### src/rtl/tile_scheduler.sv
// Layer sequencer for the systolic array: per weight tile it loads weights,
// switches them in, streams every input-feature tile, then drains the array.
module tile_scheduler #(
  parameter int CNT_W        = 8,
  parameter int DRAIN_CYCLES = 16
) (
  input  logic             clk,
  input  logic             rst,
  input  logic             job_valid,
  output logic             job_ready,
  input  logic [CNT_W-1:0] job_w_tiles,
  input  logic [CNT_W-1:0] job_if_tiles,
  output logic             w_read,
  input  logic             w_done,
  output logic             if_read,
  input  logic             if_done,
  output logic             clr_w,
  output logic             clr_if,
  output logic             switch,
  output logic [CNT_W-1:0] w_tile_idx,
  output logic [CNT_W-1:0] if_tile_idx,
  output logic             busy,
  output logic             job_done
);

  localparam int DRN_W = (DRAIN_CYCLES > 1) ? $clog2(DRAIN_CYCLES) : 1;
  localparam logic [DRN_W-1:0] DRN_LAST = DRN_W'(DRAIN_CYCLES - 1);

  typedef enum logic [2:0] {
    S_IDLE, S_CLR_W, S_LOAD_W, S_SWITCH, S_CLR_IF, S_STREAM_IF, S_DRAIN, S_DONE
  } state_t;

  state_t           r_state;
  state_t           w_next;
  logic [CNT_W-1:0] r_w_tiles;
  logic [CNT_W-1:0] r_if_tiles;
  logic [CNT_W-1:0] r_w_idx;
  logic [CNT_W-1:0] r_if_idx;
  logic [DRN_W-1:0] r_drain;

  logic w_accept;
  logic w_zero_job;
  logic w_if_last;
  logic w_w_last;
  logic w_drain_end;

  // Last-index tests use count-1 so a full-scale count never wraps the compare.
  assign w_accept    = (r_state == S_IDLE) && job_valid;
  assign w_zero_job  = (job_w_tiles == '0) || (job_if_tiles == '0);
  assign w_if_last   = (r_if_idx == (r_if_tiles - CNT_W'(1)));
  assign w_w_last    = (r_w_idx == (r_w_tiles - CNT_W'(1)));
  assign w_drain_end = (r_drain == DRN_LAST);

  always_ff @(posedge clk) begin
    if (rst) r_state <= S_IDLE;
    else     r_state <= w_next;
  end

  always_comb begin
    w_next    = r_state;
    job_ready = 1'b0;
    clr_w     = 1'b0;
    w_read    = 1'b0;
    switch    = 1'b0;
    clr_if    = 1'b0;
    if_read   = 1'b0;
    job_done  = 1'b0;
    busy      = 1'b1;
    unique case (r_state)
      S_IDLE: begin
        job_ready = 1'b1;
        busy      = 1'b0;
        if (job_valid) w_next = w_zero_job ? S_DONE : S_CLR_W;
      end
      S_CLR_W: begin
        clr_w  = 1'b1;
        w_next = S_LOAD_W;
      end
      S_LOAD_W: begin
        w_read = 1'b1;
        if (w_done) w_next = S_SWITCH;
      end
      S_SWITCH: begin
        switch = 1'b1;
        w_next = S_CLR_IF;
      end
      S_CLR_IF: begin
        clr_if = 1'b1;
        w_next = S_STREAM_IF;
      end
      S_STREAM_IF: begin
        if_read = 1'b1;
        if (if_done) w_next = w_if_last ? S_DRAIN : S_CLR_IF;
      end
      S_DRAIN: begin
        if (w_drain_end) w_next = w_w_last ? S_DONE : S_CLR_W;
      end
      S_DONE: begin
        job_done = 1'b1;
        w_next   = S_IDLE;
      end
      default: w_next = S_IDLE;
    endcase
  end

  // Tile indices are visible to the address generators, so they reset to zero.
  always_ff @(posedge clk) begin
    if (rst) begin
      r_w_idx  <= '0;
      r_if_idx <= '0;
    end else if (w_accept) begin
      r_w_idx  <= '0;
      r_if_idx <= '0;
    end else if (r_state == S_STREAM_IF && if_done && !w_if_last) begin
      r_if_idx <= r_if_idx + CNT_W'(1);
    end else if (r_state == S_DRAIN && w_drain_end && !w_w_last) begin
      r_w_idx  <= r_w_idx + CNT_W'(1);
      r_if_idx <= '0;
    end
  end

  // Job counts and the drain timer are always rewritten before use.
  always_ff @(posedge clk) begin
    if (w_accept) begin
      r_w_tiles  <= job_w_tiles;
      r_if_tiles <= job_if_tiles;
    end
    if (r_state == S_DRAIN) r_drain <= r_drain + DRN_W'(1);
    else                    r_drain <= '0;
  end

  assign w_tile_idx  = r_w_idx;
  assign if_tile_idx = r_if_idx;

endmodule

### config.mk
export PLATFORM = asap7
export DESIGN_NAME = tile_scheduler
export DESIGN_NICKNAME = d
export VERILOG_FILES = /design/src/rtl/tile_scheduler.sv
export SDC_FILE = /design/constraint.sdc
export NUM_CORES = 1
export LEC_CHECK = 0
export ABC_CLOCK_PERIOD_IN_PS = 285
export BUFFER_PORTS_ARGS = -buffer_cell BUFx2_ASAP7_75t_R
export CAP_MARGIN = 5
export CELL_PAD_IN_SITES_DETAIL_PLACEMENT = 1
export CELL_PAD_IN_SITES_GLOBAL_PLACEMENT = 2
export CORE_MARGIN = 2
export CORE_UTILIZATION = 37
export CORNER = BC
export DETAILED_ROUTE_END_ITERATION = 8
export GPL_ROUTABILITY_DRIVEN = 0
export PLACE_DENSITY_LB_ADDON = 0.3
export SYNTH_ARGS = -nofsm -noshare
export SYNTH_HDL_FRONTEND = slang
export SYNTH_SLANG_ARGS = --single-unit
### constraint.sdc
# times in ps, capacitances in fF
create_clock -name clk -period 285 [get_ports clk]
set_input_delay 71.25 -clock clk [delete_from_list [all_inputs] [get_ports clk]]
set_output_delay 71.25 -clock clk [all_outputs]
set_load 1 [all_outputs]
==> run_results.csv, run 1 <==
group,metric,value,unit
placement,placement.io_buffers,44,
detailed_routing,wl,757,um
final_layout,diodes,0,
yosys,avgSynthCellArea,0.127,um^2
final_layout,stdcell_count,389,
setup_path,critPathArrivalTime,175,ps
hold_path,min_path_type,"input port to register",
detailed_routing,drtIter0Drc,74,
detailed_routing,drc,0,
detailed_routing,ant_nets,0,
yosys,synth_top_area_share,32.4,%
floorplan,ioPinCount,45,
yosys,synth.net_count,297,
clocking,cts_root_buffer,"BUFx2",
setup_path,cp_data_required_time,214,ps
sta,fin_crit_sh,86.5,%
clocking,cts_buffer_depth,2,
sta,holdWs,40.4,ps
yosys,synthCells,276,
sta,finalMaxSlewViolations,0,
final_layout,syn2layout_area_growth,13.6,%
sta,setup_tns,0,ps
yosys,yosysTopAreaCell,"DFFHQNx1",
global_route,grt_pass1_wl,1.22,mm
setup_path,critical_path_class,"register to output port",
sta,finalHoldViolations,0,
run,max_cap_viol_count,0,
final_layout,nFillCells,626,
yosys,yosysSeqAreaShare,32.4,%
sta,finClkSkew,4.12,ps
outcome,status,"completed",
clocking,post_cts_resized,0,
setup_path,cp_top_family,"flip-flops",
sta,rsz0062_at_grt,"no",
floorplan,fp.dieW,13.7,um
global_route,grt_overflow,0,
sta,final.min_clock_period,247,ps
setup_path,crit_path_cell_trace,"INVx3 -> OR3x2 -> INVx4 -> BUFx2",
floorplan,die_area,189,um^2
detailed_routing,vias,2516,
clocking,cts_hold_buf,0,
floorplan,die_h,13.7,um
setup_path,crit_fanout,8,
setup_path,max_stage_delay,62,ps
clocking,cts_tree,"done",
final_layout,final_util,43.6,%
global_route,grt_max_degree,33,
floorplan,std_cell_rows,35,
floorplan,start_util,38.4,%
yosys,ys_seq_elements,39,
global_route,grt_usage,4.93,%
clocking,clock-sinks,39,
power,ir_drop,0.00380,V
placement,place_inst,381,
yosys,synth_flop_cell,"DFFHQNx1",
floorplan,core_area,91.3,um^2
placement,dp_hpwl,600,um
global_route,grt_pass1_vias,2459,
yosys,ys_warn_count,1,
final_layout,drive_gt1_share,42.0,%
setup_path,critPathLaunchType,"register",
clocking,clkTransAtPathRegs,30,ps
sta,setup_viol,0,
yosys,netlist_area,35.1,um^2
detailed_routing,wl_per_cell,1.95,um
final_layout,layout.nets,339,
detailed_routing,via_per_inst,6.47,
setup_path,cp_slowest_cell,"DFFHQNx1",
sta,fmax,4.06,GHz
yosys,synthArstFlopShare,0,%
setup_path,crit_buf_inv,3,
yosys,synth_cell_type_count,41,
clocking,htree_levels,2,
sta,tightestPinTransition,96.3,ps
clocking,postCtsSetupRepairBufs,0,
sta,max-slew-margin-rel,69.9,%
setup_path,crit_path_end_kind,"output port",
power,leakage,25.9,nW
detailed_routing,dr.pass1.iters,4,
clocking,clock_latency,41,ps
clocking,cts_made_buffers,5,
power,p_per_area,24200,nW/um^2
yosys,synthTopCellsByArea,"DFFHQNx1, XNOR2x2, NOR2x1, AO21x1, OA211x2",
## sequential cells by signal, summed over array words and instances (netlist names)
signal / flops
if_tile_idx: 8
r_if_tiles: 8
r_w_tiles: 8
w_tile_idx: 8
r_drain: 4
r_state: 3
## worst register-to-register path: stages (launching register included)
cell and delay (ps):
DFFHQNx1 55, AND5x2 35, XNOR2x2 26, OA211x2 21, OA211x2 48, OA21x2 37, AO21x2 21
## cell usage in the layout (no fill, tap or decap), types with 2 or more instances in the layout
cell type / count
OR5x1: 5
NOR3x1: 2
OR4x1: 9
XOR2x2: 5
OR2x2: 3
AND3x1: 17
DFFHQNx1: 39
NAND2x1: 6
OR3x2: 2
AND2x2: 11
INVx1: 28
BUFx2: 49
OA211x2: 16
INVx3: 3
XNOR2x2: 15
NOR2x1: 25
OR3x1: 9
BUFx3: 2
INVx2: 2
OA21x2: 9
AO21x1: 24
OAI21x1: 9
AO21x2: 7
NAND3x1: 2
AO32x1: 2
AND4x1: 4
## cell type report
type,instances,area [um^2],share of cell area (%)
well taps,70,2.04,5.12
multi-input cells,193,20.7,51.9
flip-flops and latches,39,11.4,28.5
clock buffers,7,0.714,1.79
clock inverters,1,0.0729,0.183
repair buffers,46,3.38,8.49
inverters,33,1.57,3.95
## cells in the mapped netlist (2+ instances only)
library cell / n
INVx3: 2
OR2x2: 3
NAND3x1: 2
OR4x1: 9
AND4x1: 4
OR3x1: 9
AND3x1: 17
XNOR2x2: 15
AO21x1: 24
AO21x2: 7
AND2x2: 11
XOR2x2: 5
OA21x2: 9
BUFx2: 4
OR3x2: 2
OA211x2: 16
NAND2x1: 6
INVx1: 28
OR5x1: 5
AO32x1: 2
BUFx6f: 4
NOR2x1: 25
DFFHQNx1: 39
INVx2: 2
OAI21x1: 9
NOR3x1: 2
## per-layer routing
layer	wire [um]	global-route usage (%)	vias to the layer above
M7	0	0	-
M6	0	0	0
M5	31	1.73	0
M4	69	2.60	33
M3	367	9.92	99
M2	288	9.78	1342
M1	-	-	1042
## through the flow
stage	power [W]	worst slack [ps]	cell area (um^2)
after floorplan	0.000796	55.9	35.1
after global placement	0.000841	43.0	39.1
after detailed placement	0.000845	41.0	39.1
after CTS	0.000971	38.3	39.8
after global routing	0.00100	29.8	39.8
final	0.000966	38.5	39.8
## cells by family after synthesis
kind of cell	synth area share, %
fa+ha+maj	0.374
simple gates	28.2
xor+xnor	9.65
flops	32.4
compound gates	20.8
buf+inv	8.57
## power breakdown
group	internal, W	switching [W]
registers	0.000297	0.0000738
logic	0.000259	0.000204
clock network	0.0000580	0.0000743
## final timing paths
kind | startpoint | cells after the start | slack (ps) | end
hold / removal | rst | 2 | 40 | r_state[0]
hold reg to reg | r_drain[3] | 2 | 46 | r_drain[3]
setup / recovery | r_state[0] | 4 | 38 | job_ready
setup reg to reg | r_w_tiles[1] | 6 | 43 | if_tile_idx[2]
Note: power is estimated with default switching activity, not from simulation.
==> run 2, diff against run 1 <==
Settings changed: ABC_AREA from default to 1.
==> run 2 against run 1 <==
Design area is 13% higher; hold slack worse by 3.0 ps; first-iteration DRC count is 70% lower; synthesized area is 14% higher; sequential share of layout area is 3.3 points lower; global-route usage is 0.39 points lower; clock-buffer cell count is 1 lower; via count is 4.6% higher; synthesized cell count is 20% higher; maximum frequency is 2.8% lower; die area is 9.8% higher; critical path type unchanged; largest cell class unchanged; largest power group unchanged.
==> run_results.csv, run 2 <==
group,metric,value,unit
hold_path,min_path_type,"register to register",
clocking,cts_buffer_depth,2,
final_layout,layout.nets,396,
power,p_per_area,21200,nW/um^2
clocking,cts_hold_buf,0,
yosys,netlist_area,39.9,um^2
global_route,grt_max_degree,25,
global_route,grt_usage,4.54,%
setup_path,crit_fanout,12,
sta,finalHoldViolations,0,
floorplan,die_area,207,um^2
clocking,cts_made_buffers,5,
clocking,post_cts_resized,0,
yosys,synth_flop_cell,"DFFHQNx1",
global_route,grt_pass1_vias,2605,
sta,setup_tns,0,ps
final_layout,nFillCells,707,
power,leakage,27.9,nW
floorplan,core_area,103,um^2
global_route,grt_overflow,0,
clocking,clock_latency,40,ps
sta,fin_crit_sh,89.0,%
final_layout,diodes,0,
clocking,htree_levels,2,
clocking,cts_tree,"done",
placement,post-place-ws,34.3,ps
clocking,clock-sinks,39,
sta,rsz0062_at_grt,"no",
sta,max-slew-margin-rel,77.6,%
final_layout,final_common_cell,"NAND2x1",
yosys,yosysSeqAreaShare,28.5,%
final_layout,drive_gt1_share,29.3,%
setup_path,cp_data_required_time,214,ps
sta,fmax,3.94,GHz
yosys,synth_cell_type_count,29,
hold_path,hold_depth,1,
floorplan,std_cell_rows,37,
yosys,synthArstFlopShare,0,%
sta,setup_viol,0,
placement,placement.io_buffers,44,
outcome,status,"completed",
final_layout,syn2layout_area_growth,13.0,%
sta,tightestPinTransition,71.7,ps
floorplan,start_util,38.8,%
detailed_routing,dr.pass1.iters,2,
yosys,synth_most_common_cell,"NAND2x1",
clocking,clkTransAtPathRegs,30,ps
floorplan,die_h,14.4,um
yosys,synth_top_area_share,28.5,%
detailed_routing,ant_nets,0,
power,ir_drop,0.00478,V
yosys,yosysTopAreaCell,"DFFHQNx1",
detailed_routing,wl,748,um
setup_path,critical_path_class,"register to output port",
placement,dp_hpwl,634,um
clocking,cts_root_buffer,"BUFx2",
yosys,synthTopCellsByArea,"DFFHQNx1, NAND2x1, AOI21x1, XOR2x2, NAND3x1",
detailed_routing,via_per_inst,5.85,
sta,final.min_clock_period,254,ps
clocking,postCtsSetupRepairBufs,0,
setup_path,crit_path_end_kind,"output port",
detailed_routing,drc,0,
setup_path,critPathArrivalTime,182,ps
yosys,synth.net_count,351,
floorplan,ioPinCount,45,
yosys,synthCells,330,
sta,finalMaxSlewViolations,0,
detailed_routing,wl_per_cell,1.66,um
sta,final.setup.worst_slack,31.5,ps
global_route,grt_pass1_wl,1.25,mm
setup_path,critPathLaunchType,"register",
floorplan,fp.dieW,14.4,um
yosys,ys_top_cells_by_count,"NAND2x1, INVx1, DFFHQNx1",
final_layout,mostFrequentLayoutCells,"NAND2x1, BUFx2, INVx1",
yosys,avgSynthCellArea,0.121,um^2
detailed_routing,drtIter0Drc,22,
detailed_routing,vias,2631,
run,max_cap_viol_count,0,
setup_path,r2r_cells,12,
yosys,ys_warn_count,1,
sta,finClkSkew,3.76,ps
yosys,ys_seq_elements,39,
[run 2: changes by cell type after synthesis, moves of 6 or more]
cell / before / now
AND3x1: 17 / 23
AO21x1: 24 / 11
AO21x2: 7 / 0
AOI21x1: 1 / 26
INVx1: 28 / 46
NAND2x1: 6 / 57
NAND3x1: 2 / 14
OA211x2: 16 / 1
OR3x1: 9 / 2
XNOR2x2: 15 / 4
XOR2x2: 5 / 18
[run 2: layout make-up]
type                    count  area (um^2)  area share [%]
repair buffers             50         3.73            8.27
flip-flops and latches     39         11.4            25.2
clock inverters             2        0.146           0.323
clock buffers               6        0.437           0.970
well taps                  74         2.16            4.78
inverters                  48         2.14            4.75
multi-input cells         231         25.1            55.7
[run 2: path summary, 6_finish.rpt]
| path | start | end | slack [ps] |
|---|---|---|---|
| hold reg to reg | r_drain[3] | r_drain[3] | 37 |
| setup reg to reg | r_w_tiles[0] | if_tile_idx[3] | 33 |
| hold / removal | r_drain[3] | r_drain[3] | 37 |
| setup / recovery | r_state[2] | busy | 31 |
[run 2: metrics by stage]
step | hold WS (ps) | utilization (%) | power (W) | instances | instance area (um^2)
after floorplan | 35.1 | - | 0.000822 | 330 | 39.9
after global placement | 35.9 | 43.2 | 0.000864 | 442 | 44.5
after detailed placement | 36.3 | 43.2 | 0.000868 | 442 | 44.5
after CTS | 35.8 | 43.8 | 0.000968 | 450 | 45.1
after global routing | 34.1 | 43.8 | 0.00100 | 450 | 45.1
final | 37.3 | 43.8 | 0.000958 | 450 | 45.1
[run 2: worst max-delay path, stage by stage, from the launching register on]
cell and delay [ps]:
DFFHQNx1 60, AND3x1 48, INVx1 15, BUFx2 18
[run 2: per-layer routing]
layer / track usage, % / wire length, um
M7: 0 / 0
M6: 0 / 0
M5: 1.30 / 19
M4: 2.35 / 62
M3: 7.80 / 311
M2: 10.9 / 355
[run 2: logic make-up (layout without fill, tap and decap cells)]
group / after synthesis / count (layout) / synth area share (%)
DFF: 39 / 39 / 28.5
and+or+nand+nor: 142 / 142 / 35.6
xor gates and xnor gates: 23 / 23 / 9.27
AOI/OAI and AO/OA: 66 / 66 / 18.1
buffers and inverters: 60 / 106 / 8.62
[run 2: power breakdown]
part           switching [W]  internal [W]  total (W)
Combinational       0.000262      0.000227   0.000488
Clock              0.0000725     0.0000322   0.000105
Sequential         0.0000678      0.000298   0.000365
==> run 3, diff against run 2 <==
Settings changed: ABC_CLOCK_PERIOD_IN_PS 285 to 320, CORE_UTILIZATION 37 to 41, CTS_BUF_LIST from default to BUFx2_ASAP7_75t_R.
Clock period 285 ps to 320 ps, I/O delays scaled along.
==> run 3 against run 2 <==
Sequential power shrank 9.6%; sequential share of layout area grew 0.14 points; register-to-register slack gained 29 ps; clock-buffer cell count grew 1; die area shrank 7.1%; critical path depth is the same; combinational power shrank 13%; first-iteration DRC count grew 140%; wire length shrank 1.1%; critical path type unchanged; critical endpoint unchanged; largest cell class unchanged; largest power group unchanged.
==> run_results.csv, run 3 (synthesized netlist as in run 2, its figures left out) <==
group,metric,value,unit
outcome,status,"completed",
power,p_per_area,18900,nW/um^2
final_layout,syn2layout_area_growth,12.3,%
clocking,cts_made_buffers,5,
setup_path,crit_path_end_kind,"output port",
sta,max-slew-margin-rel,78.0,%
sta,rsz0062_at_grt,"no",
clocking,cts_root_buffer,"BUFx2",
clocking,cts_hold_buf,0,
setup_path,cp_slowest_cell,"DFFHQNx1",
sta,holdWs,37.3,ps
detailed_routing,ant_nets,0,
placement,placement.io_buffers,44,
clocking,post_cts_resized,0,
global_route,grt_overflow,0,
power,ir_drop,0.00578,V
placement,dp_hpwl,637,um
setup_path,critPathLaunchType,"register",
power,seq_power_share,39.0,%
power,comb_power_share,50.3,%
placement,place_inst,436,
sta,finalHoldViolations,0,
floorplan,start_util,43.2,%
global_route,grt_pass1_vias,2619,
placement,dpl_cell_area,44.3,um^2
setup_path,r2r_end,"w_tile_idx[7]",
detailed_routing,dr_wl_m3,319,um
sta,finClkSkew,4.15,ps
final_layout,stdcell_area,44.9,um^2
detailed_routing,wl_m2,341,um
detailed_routing,wl,740,um
clocking,clock-sinks,39,
setup_path,crit_fanout,12,
setup_path,cp_data_required_time,240,ps
setup_path,startpoint,"r_state[2]",
power,switching_share,41.7,%
detailed_routing,drc,0,
sta,final.min_clock_period,260,ps
setup_path,r2r_cells,11,
floorplan,fp.dieW,13.9,um
clocking,cts_buffer_depth,2,
floorplan,die_area,192,um^2
floorplan,std_cell_rows,35,
setup_path,r2r_slack,63,ps
clocking,clkTransAtPathRegs,26,ps
detailed_routing,dr.pass1.iters,3,
global_route,grt_pass1_wl,1.25,mm
sta,setup_tns,0,ps
detailed_routing,maxUsedRoutingLayer,"M5",
clocking,postCtsSetupRepairBufs,0,
floorplan,die_h,13.9,um
clocking,clock_latency,39,ps
setup_path,crit_path_cell_trace,"AND3x1 -> INVx1 -> BUFx2",
final_layout,drive_gt1_share,28.9,%
setup_path,r2r-start,"r_w_tiles[1]",
sta,finalMaxSlewViolations,0,
global_route,grt_usage,4.89,%
final_layout,stdcell_count,444,
power,switchingPower,0.000353,W
detailed_routing,wl_per_cell,1.67,um
power,internal-power,0.000494,W
setup_path,max_stage_delay,59,ps
detailed_routing,wl_m4,61,um
power,pwr-share-clk,10.7,%
sta,tightestPinTransition,70.4,ps
power,finalPower,0.000847,W
clocking,cts_tree,"done",
final_layout,final_common_cell,"NAND2x1",
sta,fin_crit_sh,81.4,%
setup_path,critical_path_class,"register to output port",
run,max_cap_viol_count,0,
final_layout,diodes,0,
floorplan,ioPinCount,45,
final_layout,layout.nets,394,
setup_path,critPathArrivalTime,180,ps
detailed_routing,drtIter0Drc,52,
global_route,grt_max_degree,25,
final_layout,mostFrequentLayoutCells,"NAND2x1, BUFx2, INVx1",
setup_path,cp-endpoint,"busy",
final_layout,nFillCells,667,
detailed_routing,vias,2603,
power,leakage,27.8,nW
sta,setup_viol,0,
detailed_routing,via_per_inst,5.86,
hold_path,min_path_type,"register to register",
clocking,htree_levels,2,
sta,fmax,3.84,GHz
floorplan,core_area,92.4,um^2
## run 3: changes by cell type in the layout (fill, tap and decap cells not counted)
cell / change
BUFx2: +1
INVx3: -2
INVx2: +1
BUFx3: -3
BUFx6f: +1
## run 3: worst max-delay path: cells and delay by family (launching register included)
family                 cells  cell delay (ps)
DFF                        1               59
and+or+nand+nor            1               47
buffers and inverters      2               35
## run 3: power by group through the flow
stage               clock network [W]  logic (W)  registers [W]
floorplan                           0   0.000412       0.000319
global placement                    0   0.000428       0.000338
detailed placement                  0   0.000430       0.000339
CTS                         0.0000936   0.000432       0.000331
global route                0.0000990   0.000451       0.000335
finish                      0.0000909   0.000426       0.000330
## run 3: final cells by class
type,count,area [um^2],area share [%]
flip-flops and latches,39,11.4,25.3
inverters,48,2.14,4.78
repair buffers,48,3.62,8.06
clock buffers,7,0.510,1.14
multi-input cells,231,25.1,56.0
clock inverters,1,0.0583,0.130
well taps,70,2.04,4.55
## run 3: worst min path at each step
stage	end	startpoint	depth (start not counted)
4_1_cts	w_tile_idx[5]	w_tile_idx[5]	1
3_5_place_dp	r_drain[3]	r_drain[3]	1
5_1_grt	w_tile_idx[5]	w_tile_idx[5]	1
3_3_place_gp	w_tile_idx[5]	w_tile_idx[5]	1
2_1_floorplan	w_tile_idx[5]	w_tile_idx[5]	1
6_report	w_tile_idx[5]	w_tile_idx[5]	1
## run 3: layer usage
layer | GRT usage, % | vias to the layer above
M7 | 0 | -
M6 | 0 | 0
M5 | 1.12 | 0
M4 | 2.36 | 21
M3 | 8.86 | 83
M2 | 11.6 | 1362
M1 | - | 1137
## run 3: through the flow
stage | setup slack (ps) | util, %
6_report | 59.6 | 48.6
5_1_grt | 48.5 | 48.6
4_1_cts | 57.1 | 48.6
3_5_place_dp | 63.5 | 48.0
3_3_place_gp | 66.0 | 48.0
2_1_floorplan | 88.7 | -
